==> src/rtl/rr_arbiter4_dec_if.sv <==
// rr_arbiter4_dec_if: request/grant bundle between requesters and the 4-way round-robin arbiter.
interface rr_arbiter4_dec_if;
  logic       En;
  logic [3:0] req;
  logic [3:0] gnt;
  logic [1:0] gnt_idx;
  logic       gnt_valid;
  logic       timeout;
  modport master (output En, req, input gnt, gnt_idx, gnt_valid, timeout);
  modport slave  (input En, req, output gnt, gnt_idx, gnt_valid, timeout);
endinterface

==> src/rtl/rr_arbiter4_dec.sv <==
// rr_arbiter4_dec: 4-requester round-robin arbiter, one-hot grant via a 2-to-4 enabled decoder.
// Define ARB4_TIMEOUT_EN to add a hold watchdog that revokes a grant after MAX_HOLD busy cycles.
module decoder2to4withEnable (
  input  logic i1,
  input  logic i0,
  input  logic En,
  output logic o3,
  output logic o2,
  output logic o1,
  output logic o0
);
  assign o0 = En & ~i1 & ~i0;
  assign o1 = En & ~i1 &  i0;
  assign o2 = En &  i1 & ~i0;
  assign o3 = En &  i1 &  i0;
endmodule

module rr_arbiter4_dec #(
  parameter int MAX_HOLD = 15,
  parameter int CNT_W    = 4
) (
  input logic Clk,
  input logic Rst,
  rr_arbiter4_dec_if.slave bus
);
  localparam logic [0:0] IDLE = 1'b0;
  localparam logic [0:0] BUSY = 1'b1;
  if (MAX_HOLD >= 2 ** CNT_W) begin : g_bad_cfg
    $error("CNT_W too narrow for MAX_HOLD");
  end
  logic [0:0] state_q, state_d;
  logic [1:0] ptr_q, ptr_d, gnt_idx_q, gnt_idx_d, pick;
  logic       gnt_valid_q, gnt_valid_d;
  logic [3:0] rot;
  logic       own, expire, go, done;
  // rot[i] is the request i places after the priority pointer
  always_comb begin
    rot = '0;
    for (int i = 0; i < 4; i++) rot[i] = bus.req[ptr_q + 2'(i)];
    pick = ptr_q + (rot[0] ? 2'd0 : rot[1] ? 2'd1 : rot[2] ? 2'd2 : 2'd3);
    own = bus.req[gnt_idx_q];
    go = state_q == IDLE && bus.En && |bus.req;
    done = state_q == BUSY && (!own || !bus.En || expire);
    state_d = go ? BUSY : done ? IDLE : state_q;
    gnt_idx_d = go ? pick : gnt_idx_q;
    gnt_valid_d = go ? 1'b1 : done ? 1'b0 : gnt_valid_q;
    ptr_d = done ? gnt_idx_q + 2'd1 : ptr_q;
  end
  always_ff @(posedge Clk or posedge Rst) begin
    if (Rst) begin
      state_q <= IDLE;
      ptr_q <= '0;
      gnt_idx_q <= '0;
      gnt_valid_q <= 1'b0;
    end else begin
      state_q <= state_d;
      ptr_q <= ptr_d;
      gnt_idx_q <= gnt_idx_d;
      gnt_valid_q <= gnt_valid_d;
    end
  end
`ifdef ARB4_TIMEOUT_EN
  logic [CNT_W-1:0] hold_q, hold_d;
  logic             timeout_q, timeout_d;
  // a release on the expiry edge counts as a normal release, hence the own term
  always_comb begin
    expire = hold_q == CNT_W'(MAX_HOLD);
    hold_d = go ? '0 : state_q == BUSY ? hold_q + CNT_W'(1) : hold_q;
    timeout_d = state_q == BUSY && own && expire;
  end
  always_ff @(posedge Clk or posedge Rst) begin
    if (Rst) begin
      hold_q <= '0;
      timeout_q <= 1'b0;
    end else begin
      hold_q <= hold_d;
      timeout_q <= timeout_d;
    end
  end
  assign bus.timeout = timeout_q;
`else
  assign expire = 1'b0;
  assign bus.timeout = 1'b0;
`endif
  assign bus.gnt_idx = gnt_idx_q;
  assign bus.gnt_valid = gnt_valid_q;
  decoder2to4withEnable u_dec (
    .i1(gnt_idx_q[1]),
    .i0(gnt_idx_q[0]),
    .En(gnt_valid_q),
    .o3(bus.gnt[3]),
    .o2(bus.gnt[2]),
    .o1(bus.gnt[1]),
    .o0(bus.gnt[0])
  );
endmodule

==> src/flat_wrapper.sv <==
// flat-port wrapper written by rule: the top's interface ports become plain ports
module rr_arbiter4_dec_flat 
#(
  parameter int MAX_HOLD = 15,
  parameter int CNT_W    = 4
)
  (Clk, Rst, bus_En, bus_req, bus_gnt, bus_gnt_idx, bus_gnt_valid, bus_timeout);
  rr_arbiter4_dec_if bus_i ();
  input logic Clk;
  input logic Rst;
  input wire logic [$bits(bus_i.En)-1:0] bus_En;
  input wire logic [$bits(bus_i.req)-1:0] bus_req;
  output wire logic [$bits(bus_i.gnt)-1:0] bus_gnt;
  output wire logic [$bits(bus_i.gnt_idx)-1:0] bus_gnt_idx;
  output wire logic [$bits(bus_i.gnt_valid)-1:0] bus_gnt_valid;
  output wire logic [$bits(bus_i.timeout)-1:0] bus_timeout;
  assign bus_i.En = bus_En;
  assign bus_i.req = bus_req;
  assign bus_gnt = bus_i.gnt;
  assign bus_gnt_idx = bus_i.gnt_idx;
  assign bus_gnt_valid = bus_i.gnt_valid;
  assign bus_timeout = bus_i.timeout;
  rr_arbiter4_dec #(.MAX_HOLD(MAX_HOLD), .CNT_W(CNT_W)) u_core (.Clk(Clk), .Rst(Rst), .bus(bus_i));
endmodule
==> config.mk <==
export PLATFORM = asap7
export DESIGN_NAME = rr_arbiter4_dec_flat
export DESIGN_NICKNAME = d
export VERILOG_FILES = /design/src/rtl/rr_arbiter4_dec_if.sv /design/src/rtl/rr_arbiter4_dec.sv /design/src/flat_wrapper.sv
export SDC_FILE = /design/constraint.sdc
export NUM_CORES = 1
export LEC_CHECK = 0
export BUFFER_PORTS_ARGS = -buffer_cell BUFx2_ASAP7_75t_R
export CAP_MARGIN = 20
export CORE_AREA = 1 1 5.1 5.3
export CORNER = TC
export CTS_CLUSTER_DIAMETER = 5
export CTS_CLUSTER_SIZE = 28
export DETAILED_ROUTE_END_ITERATION = 7
export DIE_AREA = 0 0 6.1 6.3
export PLACE_DENSITY = 0.71
export SETUP_SLACK_MARGIN = 40.0
export SKIP_LAST_GASP = 1
export SLEW_MARGIN = 30
export SYNTH_ARGS = -nofsm -noshare
export SYNTH_HDL_FRONTEND = slang
export SYNTH_SLANG_ARGS = --single-unit
==> constraint.sdc <==
# times in ps, capacitances in fF
create_clock -name Clk -period 210 [get_ports Clk]
set_input_delay 21 -clock Clk [delete_from_list [all_inputs] [get_ports Clk]]
set_output_delay 21 -clock Clk [all_outputs]
set_load 5 [all_outputs]
Word level (Yosys, flattened, before mapping):

Index checks and enable logic that the tools add are counted.
W data, S select, Z words.

* add/sub/neg operators: 4
* magnitude comparators: 4
* multiplexer cells: 13
* bitwise operators: 9
* reduce and logical (&&, ||, !) cells: 8

Operator list (count)
* $lt A2 B3 Y1 const B: 4
* $bmux W1 S2: 4
* $mux W1: 7
* $and A1 B1 Y1: 6
* $add A2 B1 Y2 const B: 2
* $mux W2: 2
* $reduce_or A4 Y1: 1
* $logic_and A1 B1 Y1: 3
* $not A1 Y1: 3
* $add A2 B2 Y2: 1
* $add A2 B2 Y2 const B: 1
* $logic_not A1 Y1: 2
* $reduce_bool A2 Y1: 1
* $logic_or A1 B1 Y1: 1

* bits in registers: 5
* bits of input ports: 7
* output and inout port bits: 8
* word-level logic and storage cells: 41

Logic depth before layout (Yosys ltp):

Gate-level depths: netlist of the first run.

* depth after elaboration: 7
* gate-level depth with buffers: 5
* gate-level depth less buffers: 4

By module:

Synthesis of the first run repeated with hierarchy kept, for this count alone.

* cell total of the unflattened synthesis: 58
* area, all modules: 6.794 µm²

By module, submodules not included
* rr_arbiter4_dec: times used 1, cells an instance 52, area each 6.284 µm², seq. area each 1.895 µm²
* decoder2to4withEnable: times used 1, cells an instance 6, area each 0.510 µm², seq. area each 0.000 µm²

Worst setup path after synthesis of the first run:

OpenSTA, ideal clock, no wires.

* path kind: register -> register
* start: reg u_core.ptr_q[1]
* end: reg u_core.gnt_idx_q[0] (netlist: u_core.bus.gnt_idx[0])
* arrival time: 180.3 ps
* required time: 183.0 ps
* path slack: 2.7 ps
* cell stages (with the launch flop): 5
* buffers on the path: 0
* period minus slack after synthesis: 207.3 ps
* cells stage by stage: DFFASRHQNx1 INVx2 OR4x1 OA211x2 AOI22x1

* word-level cells in the longest chain between the ends: 7
* elaborated cells between the ends (all ways): 12
* those cells by class: 3 x add/sub; 9 x mux

RTL lines
* start, declared: line rr_arbiter4_dec.sv:32 `logic [1:0] ptr_q, ptr_d, gnt_idx_q, gnt_idx_d, pick;`
* start signal, assigned: line rr_arbiter4_dec.sv:57 `ptr_q <= ptr_d;`
* $add A2 B2 Y2: line rr_arbiter4_dec.sv:39 `for (int i = 0; i < 4; i++) rot[i] = bus.req[ptr_q + 2'(i)];`
* $bmux W1 S2: line rr_arbiter4_dec.sv:39
* $mux W1 (not written as such): line rr_arbiter4_dec.sv:39
* $mux W1: line rr_arbiter4_dec.sv:40 `pick = ptr_q + (rot[0] ? 2'd0 : rot[1] ? 2'd1 : rot[2] ? 2'd2 : 2'd3);`
* $mux W2: line rr_arbiter4_dec.sv:40
* $mux W2 *: line rr_arbiter4_dec.sv:40
* $add A2 B2 Y2 *: line rr_arbiter4_dec.sv:40
* end signal, assigned: line rr_arbiter4_dec.sv:58 `gnt_idx_q <= gnt_idx_d;`
* end, declared: line rr_arbiter4_dec.sv:32

Mark *: on every way between the ends. The rest lies on a longest branch, timed or not. The select of a mux whose other input is x is not followed.
A chain may end at the register's enable or synchronous reset.

==> metrics.cfg, run 1 <==
[die]
die_w_um=6.10
die_area_sq_um=38.4
coreArea_sq_um=16.4
die_y_um=6.30
initial_core_util_pct=43.5
fp-row-count=15
ios=15

[worst_setup_path]
crit_required_ps=189
rr_startpoint=u_core.bus.gnt_idx[1]$_DFFE_PP0P_
crit_arrival_ps=184
r2r_slack_ps=9
crit_type=reg -> out
timing.rr.end=u_core.ptr_q[1]$_DFFE_PP0P_
startpoint_type=flop
worstPathMaxFanout=3
r2r.worst_path.cells=6
cp-end-kind=output port

[cells_and_area]
drive_gt1_share_pct=58.4
instances_no_fill=119
syn_to_final_growth_pct=52.3
final_cell_mix=BUFx3 (15), BUFx2 (11), AND2x2 (6), INVx1 (6), BUFx6f (6)
fill_cells=89
final_util_pct=66.2
layout_commonest_cell=BUFx3
finish.instance_area_sq_um=10.9
n_antenna_cell=0
fin_nets=97

[cts]
cts_tree=done
cts_buffer_depth=2
clk_pin_slew_ps=12
clkSinkCount=5
insertion_delay_ps=35
numCtsBuffers=3
cts-htree-levels=1
root_buffer=BUFx2

[synth]
synth-main-ff-cell=DFFASRHQNx1
synth_cells=60
synth.cell_area_sq_um=7.13
synth_warnings=1
synthArstFlopShare_pct=100
syn_avg_cell_area_sq_um=0.119
ys_ff_latch=5
synth_sequential_area_ratio_pct=26.6
synth_cell_type_count=28

[detailed_routing]
routed_wl_um=147
via_per_inst=5.20
wl_per_cell_um=1.24
firstDrtPassIters=2
antenna_left=0
vias=619
drc=0
drtIter0Drc=4

[worst_hold_path]
hold_class=in -> async

[timing]
relSlewSlack_pct=84.8
rsz0062_at_grt=true
max_freq_mhz=4880
period_needed_ps=205
finalCritPeriodShare_pct=97.5
setup_slack_ps=5.16
hold_viol_final=0
worstMarginPinSlew_ps=48.7
clock_skew_ps=1.57
setup_viol=0
hold_slack_ps=8.52
finalSetupTns_ps=0
drv_slew=0

[place]
place_inst=106
numPortBuffers=13
place_area_sq_um=9.29
place.gp.congestion=0.477
dp_slack_ps=11.0
hpwl_um=117

[power]
combPwrFrac_pct=74.2
p_int_mw=0.203
p_sw_share_pct=40.9
p_leak_nw=8.50
p_total_mw=0.343
pwr-share-clk_pct=8.9
p_sw_mw=0.140
powerDensity_nw_per_um2=31600
power_frac_seq_pct=16.9
ir_worst_vdd_v=0.00848

[flow_run]
maxCapViolCount=0

[grt]
grt_first_pass_wirelength_um=261
grtUsageTotal_pct=5.26
grt_max_degree=8
gr-total-overflow=0
grt_pass1_vias=619

[status]
status=completed

==> registers in the layout (all words and copies together), names as in the netlist <==
register and flops:
u_core.state_q 1, u_core.bus.gnt_idx 2, u_core.ptr_q 2
==> worst max-delay path, cell delays in order (launching register included) <==
cell and delay (ps):
DFFASRHQNx1 61, BUFx3 27, OR3x1 29, INVx1 9, BUFx3 22
==> synth_stat cells (2+ instances only) <==
cell type	count	share of area, %
AND2x2	6	7.4
AO211x2	2	6.5
AO21x1	3	3.7
INVx1	7	4.3
AOI22x1	3	6.1
OR4x1	2	2.9
INVx2	2	1.6
BUFx2	7	7.2
OR3x1	4	4.9
AND3x1	2	2.5
DFFASRHQNx1	5	27
==> how the worst max path moves through the flow <==
stage / slack (ps) / endpoint / from / cells after the start
after floorplan: 5 / u_core.bus.gnt_idx[0]$_DFFE_PP0P_ / u_core.ptr_q[1]$_DFFE_PP0P_ / 4
after global placement: 12 / u_core.ptr_q[1]$_DFFE_PP0P_ / u_core.bus.gnt_idx[1]$_DFFE_PP0P_ / 4
after detailed placement: 11 / u_core.ptr_q[1]$_DFFE_PP0P_ / u_core.bus.gnt_idx[1]$_DFFE_PP0P_ / 4
after CTS: 4 / bus_gnt[3] / u_core.state_q$_DFFE_PP0P_ / 4
after global routing: -0.6 / bus_gnt[3] / u_core.state_q$_DFFE_PP0P_ / 4
final: 5 / bus_gnt[3] / u_core.state_q$_DFFE_PP0P_ / 4
==> metal layers <==
metal  vias up  wire length (um)  GRT usage [%]
M1         248                 -              -
M2         335                53           10.7
M3          27                79           11.3
M4           9                12           2.18
M5           0                 2           1.20
M6           0                 0              0
M7           -                 0              0
==> power by group through the flow <==
stage	Sequential, mW	Combinational, mW	Clock, mW
floorplan	0.0678	0.145	0
global placement	0.0610	0.190	0
detailed placement	0.0612	0.191	0
CTS	0.0584	0.254	0.0312
global route	0.0593	0.263	0.0317
finish	0.0581	0.254	0.0305
==> layout make-up <==
cell class / count / area (sq um) / area share [%]
Multi-Input combinational cell: 35 / 4.18 / 38.5
Timing Repair Buffer: 29 / 2.81 / 25.9
Sequential cell: 5 / 1.90 / 17.4
Tap cell: 30 / 0.875 / 8.05
Inverter: 10 / 0.539 / 4.97
Clock buffer: 4 / 0.292 / 2.68
Tie cell: 6 / 0.262 / 2.42
==> kinds of logic (layout without fill, tap and decap cells) <==
kind of cell / after synthesis / count (layout) / share of synthesized area (%)
other: 2 / 6 / 1.23
and+or+nand+nor: 19 / 19 / 24.9
AOI/OAI and AO/OA: 15 / 15 / 29.7
DFF: 5 / 5 / 26.6
buffers and inverters: 18 / 43 / 15.3
xor gates and xnor gates: 1 / 1 / 2.25
==> repair_timing <==
| item | in CTS | in global routing |
|---|---|---|
| pin swaps | 3 | 2 |
| setup buffers | 8 | 0 |
| endpoints found under the hold margin | 5 | 0 |
| resized for setup | 18 | 0 |
| hold buffers | 1 | 0 |
| setup endpoints to repair | 12 | 12 |
Note: power is estimated with default switching activity, not from simulation.
==> inputs of run 2 (changes only) <==
GPL_TIMING_DRIVEN = 0   (was unset)
==> run 2 against run 1 <==
Against the previous run: the flow now finishes with violations (setup timing); die area is the same; clock skew shrank 0.091 ps; count of clock-buffer cells in the layout is the same; non-clock buffer count grew 4; utilization grew 6.0 points; design area grew 9.1%; combinational power grew 8.7%; final cell count grew 3.4%; critical path depth is the same; global-route usage grew 0.74 points.
==> metrics.cfg, run 2 (synthesis results as in run 1) <==
[power]
power_frac_seq_pct=17.8  ; +0.9 points
p_sw_mw=0.151  ; +7.5%
combPwrFrac_pct=73.7  ; -0.5 points
ir_worst_vdd_v=0.00956  ; +13%
powerDensity_nw_per_um2=31600  ; +0.13%
p_sw_share_pct=40.3  ; -0.65 points
p_leak_nw=10.5  ; +23%
p_int_mw=0.224  ; +10%
pwr-share-clk_pct=8.5  ; -0.4 points

[timing]
finalSetupTns_ps=-42.8  ; -42.8 ps
drv_slew=0  ; unchanged
hold_viol_final=0  ; unchanged
rsz0062_at_grt=true
setup_viol=6  ; +6
max_freq_mhz=4530  ; -7.1%
finalCritPeriodShare_pct=105  ; +7.5 points
hold_slack_ps=7.10  ; -1.42 ps
clock_skew_ps=1.48  ; -0.0914 ps
setup_slack_ps=-10.6  ; -15.7 ps
period_needed_ps=221  ; +15.7 ps
worstMarginPinSlew_ps=59.1  ; +10.3 ps
relSlewSlack_pct=81.5  ; -3.2 points

[worst_hold_path]
hold_class=in -> async

[cells_and_area]
n_antenna_cell=0  ; unchanged
syn_to_final_growth_pct=66.2
fin_nets=101  ; +4.1%
final_cell_mix=BUFx3 (13), BUFx2 (12), BUFx6f (11)
instances_no_fill=123  ; +3.4%
layout_commonest_cell=BUFx3
drive_gt1_share_pct=62.4  ; +3.9 points

[grt]
grt_pass1_vias=657  ; +6.1%
grt_max_degree=8  ; unchanged
grtUsageTotal_pct=5.99  ; +0.74 points
grt_first_pass_wirelength_um=286  ; +9.6%
gr-total-overflow=0  ; unchanged

[worst_setup_path]
crit_type=reg -> out
cp-end-kind=output port
cp_cell_sequence=INVx2 -> AND3x1 -> BUFx3 -> BUFx6f
crit_required_ps=189  ; about the same
max_stage_delay_ps=80  ; +18 ps
slowest_stage=DFFASRHQNx1
critPathBufInv=3  ; unchanged
startpoint_type=flop
worstPathMaxFanout=4  ; +1
crit_arrival_ps=200  ; +16 ps
crit_family=flip-flops

[die]
die_area_sq_um=38.4  ; unchanged
initial_core_util_pct=43.5  ; unchanged
ios=15  ; unchanged
fp-row-count=15  ; unchanged
coreArea_sq_um=16.4  ; unchanged
die_y_um=6.30  ; unchanged
die_w_um=6.10  ; unchanged

[place]
numPortBuffers=13  ; unchanged
hpwl_um=110  ; -5.6%
dp_slack_ps=-7.59  ; -18.5 ps
place.gp.congestion=0.471  ; -1.2%
place_inst=107  ; +0.94%

[detailed_routing]
wl_per_cell_um=1.38  ; +12%
drtIter0Drc=7  ; +3
vias=622  ; +0.48%
antenna_left=0  ; unchanged
routed_wl_um=170  ; +16%
drc=0  ; unchanged
via_per_inst=5.06  ; -2.8%
firstDrtPassIters=4  ; +2

[cts]
clkSinkCount=5  ; unchanged
cts_buffer_depth=2  ; unchanged
insertion_delay_ps=36  ; about the same
root_buffer=BUFx2
cts-htree-levels=1  ; unchanged
cts_tree=done
clk_pin_slew_ps=13  ; about the same
numCtsBuffers=3  ; unchanged

[status]
failed_checks=setup timing
status=complete, but fails checks

[flow_run]
maxCapViolCount=0  ; unchanged

-- run 2: changes by cell type in the layout (fill, tap and decap cells not counted), sizes merged --
cell | previous run | this run
BUF | 33 | 37
-- run 2: worst paths after layout --
| kind | startpoint | endpoint | slack [ps] | cells past startpoint |
|---|---|---|---|---|
| worst min register to register | u_core.ptr_q[0]$_DFFE_PP0P_ | u_core.ptr_q[0]$_DFFE_PP0P_ | 74 | 1 |
| worst max-delay path | u_core.state_q$_DFFE_PP0P_ | bus_gnt[0] | -11 | 4 |
| worst min-delay path | Rst | u_core.ptr_q[1]$_DFFE_PP0P_ | 7 | 3 |
| worst max register to register | u_core.bus.gnt_idx[1]$_DFFE_PP0P_ | u_core.ptr_q[0]$_DFFE_PP0P_ | -7 | 5 |
| min in group Clk | bus_En | u_core.state_q$_DFFE_PP0P_ | 24 | 3 |
| max in group asynchronous | Rst | u_core.state_q$_DFFE_PP0P_ | 191 | 3 |
-- run 2: cell type report --
cell class | count | area [sq um]
Clock buffer | 4 | 0.292
Timing Repair Buffer | 25 | 2.73
Inverter | 10 | 0.539
Tie cell | 6 | 0.262
Sequential cell | 5 | 1.90
Buffer | 8 | 0.860
Multi-Input combinational cell | 35 | 4.40
Fill cell | 96 | 4.55
Tap cell | 30 | 0.875
-- run 2: stage by stage --
step / area [sq um] / total power [mW] / utilization (%)
floorplan: 7.48 / 0.212 / -
global placement: 9.30 / 0.241 / 56.7
detailed placement: 9.30 / 0.243 / 56.7
CTS: 11.6 / 0.360 / 71.0
global route: 11.9 / 0.386 / 72.3
finish: 11.9 / 0.375 / 72.3
-- run 2: power groups by stage --
stage          combinational (mW)  sequential (mW)  clock [mW]
6_report                    0.276           0.0668      0.0318
5_1_grt                     0.285           0.0675      0.0329
4_1_cts                     0.263           0.0664      0.0304
3_5_place_dp                0.172           0.0717           0
3_3_place_gp                0.169           0.0716           0
2_1_floorplan               0.145           0.0678           0
-- run 2: metal layers --
layer  share of wire, %  wire, um  vias to the layer above  global-route usage [%]
M7                    0         0                        -                       0
M3                   57        97                       31                    14.1
M1                    -         -                      256                       -
M4                  6.5        11                       14                    2.75
M6                    0         0                        0                       0
M5                  2.9         5                        0                    1.74
M2                   32        55                      321                    10.1
-- run 2: timing repair --
item                       CTS  global route
setup endpoints to repair   12            12
pin swaps                    6             4
setup buffers               10             1
hold endpoints to repair     5             0
resized for setup           35             1
hold buffers                 1             0
-- run 2: worst register-to-register path, delay by kind of cell, from the launching register on --
kind / cells / stage delay [ps]
AND/OR/NAND/NOR: 1 / 20
buffers and inverters: 1 / 32
AO/OA/AOI/OAI: 3 / 71
flip-flops: 1 / 72
==> inputs of run 3 (changes only) <==
BUFFER_PORTS_ARGS = -buffer_cell BUFx4_ASAP7_75t_R   (was -buffer_cell BUFx2_ASAP7_75t_R)
==> run 3 against run 2 <==
Against the previous run: the run still ends with setup timing unresolved; global-route usage decreased by 0.12 points; count of clock-buffer cells in the layout unchanged; hold slack improved by 8.8 ps; flip-flop and latch count unchanged; clock power decreased by 2%; total power increased by 2.6%.
==> metrics.cfg, run 3 (synthesis results as in run 1) <==
[status]
status=complete, but fails checks
failed_checks=setup timing

[worst_setup_path]
cp_cell_sequence=BUFx3 -> AND3x1 -> BUFx3 -> BUFx6f
crit_arrival_ps=200  ; about the same
crit_type=reg -> out
startpoint_type=flop
cp-end-kind=output port
timing.rr.end=u_core.bus.gnt_idx[0]$_DFFE_PP0P_
slowest_stage=DFFASRHQNx1
crit_path_frequent_cell=BUFx3
worstPathMaxFanout=4  ; unchanged
crit_required_ps=189  ; about the same
rr_startpoint=u_core.state_q$_DFFE_PP0P_
r2r_slack_ps=-9  ; -2 ps
max_stage_delay_ps=72  ; -8 ps
r2r.worst_path.cells=5  ; unchanged

[cts]
clkSinkCount=5  ; unchanged
cts-htree-levels=1  ; unchanged
cts_buffer_depth=2  ; unchanged
numCtsBuffers=3  ; unchanged
clk_pin_slew_ps=13  ; about the same
root_buffer=BUFx2
cts_tree=done
insertion_delay_ps=36  ; about the same

[power]
powerDensity_nw_per_um2=31100  ; -1.6%
ir_worst_vdd_v=0.00858  ; -10%
p_leak_nw=11.0  ; +5.0%
p_total_mw=0.384  ; +2.6%

[detailed_routing]
drtIter0Drc=9  ; +2
drt-m2-wl_um=57  ; +3.6%
wl_per_cell_um=1.35  ; -2.4%
drc=0  ; unchanged
wl_m3_um=93  ; -4.1%
wl_m4_um=18  ; +64%
vias=665  ; +6.9%
firstDrtPassIters=2  ; -2
routed_wl_um=174  ; +2.4%
via_per_inst=5.16  ; +1.9%
antenna_left=0  ; unchanged

[place]
place_area_sq_um=9.68  ; +4.1%
numPortBuffers=13  ; unchanged
hpwl_um=103  ; -7.0%
place.gp.congestion=0.479  ; +1.6%

[cells_and_area]
fin_nets=107  ; +5.9%
multi_input_area_sq_um=4.40  ; unchanged
n_antenna_cell=0  ; unchanged
layout_commonest_cell=BUFx3
syn_to_final_growth_pct=73.4
final_cell_mix=BUFx3 (18), BUFx6f (10), BUFx2 (7)
drive_gt1_share_pct=64.6  ; +2.3 points
finish.instance_area_sq_um=12.4  ; +4.3%
ff_latch_area_sq_um=1.90  ; unchanged
fill_cells=91  ; -5.2%

[die]
die_area_sq_um=38.4  ; unchanged
ios=15  ; unchanged
fp-row-count=15  ; unchanged
coreArea_sq_um=16.4  ; unchanged
die_w_um=6.10  ; unchanged
die_y_um=6.30  ; unchanged
initial_core_util_pct=43.5  ; unchanged

[grt]
grtUsageTotal_pct=5.88  ; -0.12 points
grt.busiest_layer=M3
use_m2_pct=11.6  ; +1.4 points
grt_pass1_vias=649  ; -1.2%
grtUsagem3_pct=11.9  ; -2.2 points
grt_max_degree=8  ; unchanged
grt_first_pass_wirelength_um=277  ; -3.1%
gr-total-overflow=0  ; unchanged
grt_util_m4_pct=3.78  ; +1.0 points

[timing]
relSlewSlack_pct=81.6  ; +0.099 points
period_needed_ps=221  ; +0.863 ps
clock_skew_ps=1.75  ; +0.270 ps
rsz0062_at_grt=true
setup_viol=8  ; +2
max_freq_mhz=4520  ; -0.39%
drv_slew=0  ; unchanged
setup_slack_ps=-11.5  ; -0.863 ps
hold_viol_final=0  ; unchanged
finalCritPeriodShare_pct=105  ; +0.41 points
worstMarginPinSlew_ps=58.8  ; -0.315 ps

[worst_hold_path]
hold_class=in -> async

[flow_run]
maxCapViolCount=0  ; unchanged

-- run 3: worst max path at each step --
| stage | startpoint | endpoint | slack, ps | depth (start not counted) |
|---|---|---|---|---|
| 2_1_floorplan | u_core.ptr_q[1]$_DFFE_PP0P_ | u_core.bus.gnt_idx[0]$_DFFE_PP0P_ | 5 | 4 |
| 3_3_place_gp | u_core.ptr_q[1]$_DFFE_PP0P_ | u_core.bus.gnt_idx[0]$_DFFE_PP0P_ | -5 | 4 |
| 3_5_place_dp | u_core.ptr_q[1]$_DFFE_PP0P_ | u_core.bus.gnt_idx[0]$_DFFE_PP0P_ | -5 | 4 |
| 4_1_cts | u_core.state_q$_DFFE_PP0P_ | bus_gnt[3] | -9 | 4 |
| 5_1_grt | u_core.bus.gnt_idx[1]$_DFFE_PP0P_ | bus_gnt[0] | -18 | 4 |
| 6_report | u_core.bus.gnt_idx[1]$_DFFE_PP0P_ | bus_gnt[0] | -11 | 4 |
-- run 3: final cells by class --
| class | count | area share [%] |
|---|---|---|
| multi-input combinational | 35 | 35.6 |
| buffer | 8 | 6.37 |
| tie | 6 | 2.12 |
| sequential | 5 | 15.3 |
| clock buffer | 4 | 2.36 |
| timing repair buffer | 31 | 26.8 |
| inverter | 10 | 4.36 |
| tap | 30 | 7.08 |
-- run 3: repair_timing --
action	CTS	global route
endpoints found under the setup margin	12	12
setup buffers	14	3
gates resized for setup	24	2
pin swaps	7	3
hold endpoints to repair	5	0
hold buffers	1	0
-- run 3: metal layers --
layer | part of all wire (%) | vias up
M1 | - | 268
M2 | 33 | 353
M3 | 53 | 35
M4 | 10 | 9
M5 | 2.3 | 0
M6 | 0 | 0
M7 | 0 | -
-- run 3: report_power, final --
group	switching [mW]	internal, mW	total [mW]
Clock	0.0122	0.0190	0.0312
Sequential	0.0163	0.0481	0.0644
Combinational	0.125	0.164	0.289
-- run 3: worst max-delay path, delay by kind of cell (launching register included) --
family	cells	cell delay (ps)
DFF	1	72
buffers and inverters	3	66
and+or+nand+nor	1	26
-- run 3: stage by stage --
stage	std cells	util (%)	TNS [ps]	setup WS, ps	hold slack (ps)
after floorplan	64	-	0	4.96	10.5
after global placement	107	59.0	-5.43	-5.43	37.4
after detailed placement	107	59.0	-4.77	-4.77	37.1
after CTS	126	73.1	-31.4	-8.74	15.4
after global routing	129	75.4	-97.4	-18.4	14.8
final	129	75.4	-53.8	-11.5	15.9
